--- config.mk ---
export PLATFORM = ihp-sg13g2
export DESIGN_NAME = btn_debouncer
export DESIGN_NICKNAME = d
export VERILOG_FILES = /design/src/rtl/alu_io_pkg.sv /design/src/rtl/btn_debounce_cell.sv /design/src/rtl/btn_debouncer.sv
export SDC_FILE = /design/constraint.sdc
export NUM_CORES = 1
export LEC_CHECK = 0
export ABC_AREA = 1
export BUFFER_PORTS_ARGS = -buffer_cell sg13g2_buf_2
export CAP_MARGIN = 0
export CORE_UTILIZATION = 40
export CTS_CLUSTER_DIAMETER = 80
export CTS_CLUSTER_SIZE = 7
export DETAILED_ROUTE_END_ITERATION = 10
export PLACE_DENSITY_LB_ADDON = 0.05
export SYNTH_ARGS = -nofsm -noshare
export SYNTH_HDL_FRONTEND = slang
export SYNTH_SLANG_ARGS = --single-unit
--- constraint.sdc ---
create_clock -name clock -period 2.53 [get_ports clock]
set_input_delay 0.253 -clock clock [delete_from_list [all_inputs] [get_ports clock]]
set_output_delay 0.253 -clock clock [all_outputs]
set_load 0.05 [all_outputs]
--- src/rtl/alu_io_pkg.sv ---
// Shared definitions for the ALU I/O conditioning blocks: debounce FSM
// state encoding and default debounce timing.
package alu_io_pkg;

   typedef enum logic [1:0] {
      IDLE         = 2'd0,
      WAIT_PRESS   = 2'd1,
      PRESSED      = 2'd2,
      WAIT_RELEASE = 2'd3
   } dbnc_state_e;

   localparam int DEF_NB_CNT          = 20;
   localparam int DEF_DEBOUNCE_CYCLES = 1_000_000;

endpackage

--- src/rtl/btn_debounce_cell.sv ---
// One push-button channel: 2-FF synchroniser, counter-based debounce FSM and
// registered level / press-pulse outputs.
module btn_debounce_cell
   import alu_io_pkg::*;
#(
   parameter int NB_CNT          = DEF_NB_CNT,
   parameter int DEBOUNCE_CYCLES = DEF_DEBOUNCE_CYCLES
) (
   input  logic clock,
   input  logic i_reset,
   input  logic i_btn_raw,
   output logic o_btn,
   output logic o_btn_pulse
);

   localparam logic [NB_CNT-1:0] CNT_LAST = NB_CNT'(DEBOUNCE_CYCLES - 1);
   localparam logic [NB_CNT-1:0] CNT_ONE  = NB_CNT'(1);

   logic              sync1_q;
   logic              sync2_q;
   dbnc_state_e       state_q, state_d;
   logic [NB_CNT-1:0] cnt_q, cnt_d;
   logic              btn_q, btn_d;
   logic              pulse_q, pulse_d;

   always_ff @(posedge clock or negedge i_reset) begin
      if (!i_reset) begin
         sync1_q <= 1'b0;
         sync2_q <= 1'b0;
         state_q <= IDLE;
         cnt_q   <= '0;
         btn_q   <= 1'b0;
         pulse_q <= 1'b0;
      end else begin
         sync1_q <= i_btn_raw;
         sync2_q <= sync1_q;
         state_q <= state_d;
         cnt_q   <= cnt_d;
         btn_q   <= btn_d;
         pulse_q <= pulse_d;
      end
   end

   // The counter is cleared on every state change, so it starts from zero
   // in both waiting states and can never run past CNT_LAST.
   always_comb begin
      state_d = state_q;
      cnt_d   = cnt_q;
      case (state_q)
         IDLE: begin
            if (sync2_q) begin
               state_d = WAIT_PRESS;
               cnt_d   = '0;
            end
         end
         WAIT_PRESS: begin
            if (!sync2_q) begin
               state_d = IDLE;
               cnt_d   = '0;
            end else if (cnt_q == CNT_LAST) begin
               state_d = PRESSED;
               cnt_d   = '0;
            end else begin
               cnt_d = cnt_q + CNT_ONE;
            end
         end
         PRESSED: begin
            if (!sync2_q) begin
               state_d = WAIT_RELEASE;
               cnt_d   = '0;
            end
         end
         WAIT_RELEASE: begin
            if (sync2_q) begin
               state_d = PRESSED;
               cnt_d   = '0;
            end else if (cnt_q == CNT_LAST) begin
               state_d = IDLE;
               cnt_d   = '0;
            end else begin
               cnt_d = cnt_q + CNT_ONE;
            end
         end
         default: begin
            state_d = IDLE;
            cnt_d   = '0;
         end
      endcase

      btn_d   = (state_d == PRESSED) || (state_d == WAIT_RELEASE);
      pulse_d = (state_q == WAIT_PRESS) && (state_d == PRESSED);
   end

   assign o_btn       = btn_q;
   assign o_btn_pulse = pulse_q;

endmodule

--- src/rtl/btn_debouncer.sv ---
// Debounces NB_BTN raw push-buttons into clean levels and one-cycle press
// strobes used as the ALU operand/op load signals.
module btn_debouncer
   import alu_io_pkg::*;
#(
   parameter int NB_BTN          = 3,
   parameter int NB_CNT          = DEF_NB_CNT,
   parameter int DEBOUNCE_CYCLES = DEF_DEBOUNCE_CYCLES
) (
   input  logic              clock,
   input  logic              i_reset,
   input  logic [NB_BTN-1:0] i_btn_raw,
   output logic [NB_BTN-1:0] o_btn,
   output logic [NB_BTN-1:0] o_btn_pulse
);

   if ((DEBOUNCE_CYCLES < 2) || (64'(DEBOUNCE_CYCLES) >= (64'd1 << NB_CNT))) begin : g_bad_cfg
      $error("btn_debouncer: DEBOUNCE_CYCLES must be in 2..2**NB_CNT-1");
   end

   for (genvar gi = 0; gi < NB_BTN; gi++) begin : g_cell
      btn_debounce_cell #(
         .NB_CNT          (NB_CNT),
         .DEBOUNCE_CYCLES (DEBOUNCE_CYCLES)
      ) u_cell (
         .clock       (clock),
         .i_reset     (i_reset),
         .i_btn_raw   (i_btn_raw[gi]),
         .o_btn       (o_btn[gi]),
         .o_btn_pulse (o_btn_pulse[gi])
      );
   end

endmodule
======== Word-level counts from Yosys, hierarchy flattened ========
Index checks and enable logic that the tools add are counted.
operators by class
  $add $sub $neg .......................... 3
  eq/ne operators ......................... 24
  mux-type cells .......................... 39
  reduce and logical (&&, ||, !) cells .... 12
operators by type and width
  operator                                                                number
  20-bit two-way mux                                                      15
  20-bit one-hot mux with 4 select lines                                  3
  20-bit by 1-bit adder with 20-bit output (second input constant)        3
  20-bit equality test (second input constant)                            3
  2-bit two-way mux                                                       18
  2-bit equality test (second input constant)                             12
  2-bit one-hot mux with 4 select lines                                   3
  2-bit by 1-bit equality test with 1-bit output (second input constant)  3
  2-bit logical NOT                                                       3
  2-bit by 1-bit != test with 1-bit output (second input constant)        3
  2-bit != test (second input constant)                                   3
  2-bit AND reduction                                                     3
  1-bit logical AND                                                       3
  1-bit logical OR                                                        3
word-level totals
  register bits ........................... 78
  input port bits ......................... 5
  word-level logic and storage cells ...... 96

======== Logic depth before layout (Yosys ltp) ========
  word-level depth ........................ 6
  mapped depth ............................ 13
  depth with buffers taken out ............ 13

======== Modules after synthesis ========
A second synthesis with hierarchy kept.
second synthesis, totals
  cell total of the unflattened synthesis .. 444
  area, all modules ....................... 6820.3 um2
by module, submodules not included
  module             times used  cells each  area an instance (um2)  sequential area each (um2)
  btn_debounce_cell  3           148         2273.4                  1224.7

======== Least setup slack after synthesis ========
Ideal clock, no wire load.
  path type ............................... reg2reg
  from .................................... register g_cell[2].u_cell.cnt_q[0]
  to ...................................... register g_cell[2].u_cell.cnt_q[19]
  arrival time ............................ 1.500 ns
  required time ........................... 2.413 ns
  slack ................................... 0.913 ns
  stages on the path, launching flop included .. 13
  buffers on the path ..................... 0
  clock period less this slack ............ 1.617 ns
  cells stage by stage .................... dfrbpq_1 nand2_2 nor3_2 nand4_1 nor3_2 nand3_1 nor3_2 nand3_1 nor3_2 nand2_2 nand2_1 nand3_1 nand2_1
on the way
  longest elaborated chain between the ends .. 4
  elaborated cells on any way between the ends .. 6
  those cells by class .................... add/sub: 1; eq/ne: 1; mux: 4
RTL lines
  element                                                                                  RTL line                                          text
  from (decl)                                                                              btn_debounce_cell.sv:22                           logic [NB_CNT-1:0] cnt_q, cnt_d;
  from (signal assigned)                                                                   btn_debounce_cell.sv:38                           cnt_q <= cnt_d;
  20-bit by 1-bit adder with 20-bit output / 20-bit equality test (equally long branches)  n/a
  20-bit two-way mux *                                                                     btn_debounce_cell.sv:60, btn_debounce_cell.sv:77
  20-bit two-way mux, on equally long branches                                             btn_debounce_cell.sv:74, btn_debounce_cell.sv:57
  20-bit one-hot mux with 4 select lines *                                                 btn_debounce_cell.sv:49                           case (state_q)
Every way passes the cells marked *; elsewhere a longest branch is shown, timed or not.
A chain may end at the register's enable or synchronous reset.

======== Worst setup path in the final report ========
Ends and elaborated chain as after synthesis.

==> results.toml <==
[synth]
ys_seq_area_frac = 0.5451
synthCells = 449
synth_warnings = 1
yosysUniqueCellTypes = 22
synth_seq_cells = 75
syn-cell-area_sq_um = 6740
synth_fp_nets = 454
synth.avg_cell_area_sq_um = 15.01

[layout]
finalNonFillerCells = 493
nets = 495
area_delta_synth_final_pct = 9.260
layout_common_cells = "inv_1, nand2_1, dfrbpq_1"
layout-drive-gt1-share = 0.09533
antenna_cells = 0
fin_area_sq_um = 7365
final_util = 0.4572
layout_commonest_cell = "inv_1"

[setup_path]
criticalPathCategory = "reg -> reg"
crit_start = "g_cell[2].u_cell.cnt_q[0]"
worst_ep_arrival_time_ns = 2.20
crit_required_ns = 2.74
r2r_slack_ns = 0.54
start_kind = "flop"
endpoint_kind = "flop"
reg2reg_depth = 12
cp_max_fo = 4
r2r_end = "g_cell[2].u_cell.cnt_q[19]"
reg2reg_from = "g_cell[2].u_cell.cnt_q[0]"

[global_routing]
antenna_found_initial = 0
grt_pass1_vias = 2996
grt_pass1_wl_microns = 17130
overflow = 0
gr-usage-all-layers = 0.05497
grt_start_max_net_pins = 17

[placed_design]
placed_cell_area_sq_um = 6897
dp_cells = 468
gp_congestion = 0.4627
post-dp-hpwl_microns = 7425
io_buffers = 10

[timing]
fin_worst_skew_ns = 0.002964
period_minus_slack_ns = 1.989
setup_tns_ns = 0
setup_violations = 0
fmax_mhz = 502.8
drv_slew = 0
rsz0062_at_grt = "no"
slew_headroom = 0.8520
worstMarginPinSlew_ns = 0.3710
fin_crit_sh = 0.7861
fanout_violations = 1
final_hold_viol_count = 0

[clock_network]
numClockSinks = 75
cts-buffers-inserted = 17
cts.clk_slew.worst_paths_ns = 0.03
cts_max_level = 4
cts_max_path_buffers = 2
insertion_delay_ns = 0.33
cts_tree = "built"
cts_root_buf = "buf_4"
postCtsSetupBuffers = 0
cts_resized = 0

[floorplanning]
die_height_microns = 164.8
die_area_sq_um = 27160
core_sq_um = 16110
io_pins = 11
fp-row-count = 33
die_w_microns = 164.8
nWellTaps = 0
initial_core_util = 0.4185

[power]
peakVddDrop_v = 0.001935
power_leakage_nw = 574.9
swShare = 0.1496
pwr-share-comb = 0.030
power.density_nw_per_um2 = 340.4
p_int_w = 0.002131
switching_power_w = 0.0003750
finalPower_w = 0.002507
seqPwrFrac = 0.653
clkPwrFrac = 0.316

[detailed_routing]
first_pass_iters = 4
viasPerCell = 5.911
wl_per_cell_microns = 20.26
drc_errors = 0
routed_wl_microns = 9989
drt_iter0_markers = 139
via_count = 2914
drtAntennaViolNets = 0

[worst_hold_path]
hold_class = "in -> async"

[run]
max-cap-violations = 0

[outcome]
status = "complete, but fails checks"
violations = "max-fanout violations"
-- cells in the mapped netlist --
cell      number  area (sq um)
nor2_2         3         32.66
xnor2_1        5         72.58
nand2_2        5         54.43
a22oi_1        1         10.85
nor2_1        26         188.7
nand3_1       37         335.7
nand2b_1       8         72.58
inv_1         79         430.0
nor3_1         7         63.50
o21ai_1       61         553.4
a21o_1         1         12.70
nand2_1       76         551.6
nand4_1       12         130.6
dfrbpq_1      75          3674
buf_1         10         72.58
or4_1          1         14.52
inv_2          1         7.258
nand3b_1       2         25.40
and2_1         1         9.072
a21oi_1       25         226.8
nor4_1         2         21.77
nor3_2        11         179.6
-- area by class of cell --
type,instances,area (sq um)
fill,965,8742
sequential,75,3674
multi-input combinational,284,2556
inverter,80,437.3
clock buffer,17,391.9
timing repair buffer,32,277.6
clock inverter,5,27.22
-- metal layers --
metal	track usage	up-vias	wire length [microns]
Metal1	-	1614	-
Metal2	0.1366	1273	5506
Metal3	0.08827	25	4337
Metal4	0	2	142
Metal5	0	-	3
-- worst max-delay path, stage by stage (launching register included) --
cell and delay (ns):
dfrbpq_1 0.22, nand2_2 0.10, nor3_2 0.12, nand4_1 0.25, nor3_2 0.19, nand3_1 0.22
nor3_2 0.14, nand3_1 0.20, nor3_2 0.18, nand2_2 0.08, nand2_1 0.04, nand3_1 0.07
nand2_1 0.05
-- stage by stage --
step | setup slack [ns] | hold WS [ns]
global route | 0.2721 | 0.1631
detailed placement | 0.5803 | 0.1857
floorplan | 0.9129 | 0.1836
global placement | 0.6161 | 0.1846
CTS | 0.5603 | 0.1652
finish | 0.5412 | 0.1690
-- worst max-delay path by stage --
stage | end | slack [ns] | cells after the start
global route | g_cell[1].u_cell.cnt_q[19] | 0.27 | 12
detailed placement | g_cell[2].u_cell.cnt_q[19] | 0.58 | 12
CTS | g_cell[2].u_cell.cnt_q[19] | 0.56 | 12
floorplan | g_cell[2].u_cell.cnt_q[19] | 0.91 | 12
finish | g_cell[2].u_cell.cnt_q[19] | 0.54 | 12
global placement | g_cell[2].u_cell.cnt_q[19] | 0.62 | 12
-- cell families (layout without fill, tap and decap cells) --
logic type / count (synthesis) / count (layout) / synth area share
and+or+nand+nor: 191 / 191 / 0.2493
buffers and inverters: 90 / 134 / 0.07564
AOI/OAI and AO/OA: 88 / 88 / 0.1192
DFF: 75 / 75 / 0.5451
xor gates and xnor gates: 5 / 5 / 0.01077
-- power by group through the flow --
| stage | clock, W | combinational [W] | sequential (W) |
|---|---|---|---|
| after detailed placement | 0 | 0.0000750 | 0.00165 |
| after global routing | 0.000866 | 0.0000887 | 0.00164 |
| final | 0.000793 | 0.0000763 | 0.00164 |
| after floorplan | 0 | 0.0000400 | 0.00165 |
| after CTS | 0.000820 | 0.0000784 | 0.00164 |
| after global placement | 0 | 0.0000743 | 0.00165 |
-- registers in the layout (all words and copies together), names as in the netlist --
register                   cells
g_cell.u_cell.o_btn            3
g_cell.u_cell.cnt_q           60
g_cell.u_cell.state_q          3
g_cell.u_cell.sync1_q          3
g_cell.u_cell.o_btn_pulse      3
g_cell.u_cell.sync2_q          3
-- what timing repair did --
action,4_1_cts,5_1_grt
endpoints found under the setup margin,0,0
hold buffers,3,0
hold endpoints to repair,3,0
(Power assumes the default switching activity.)
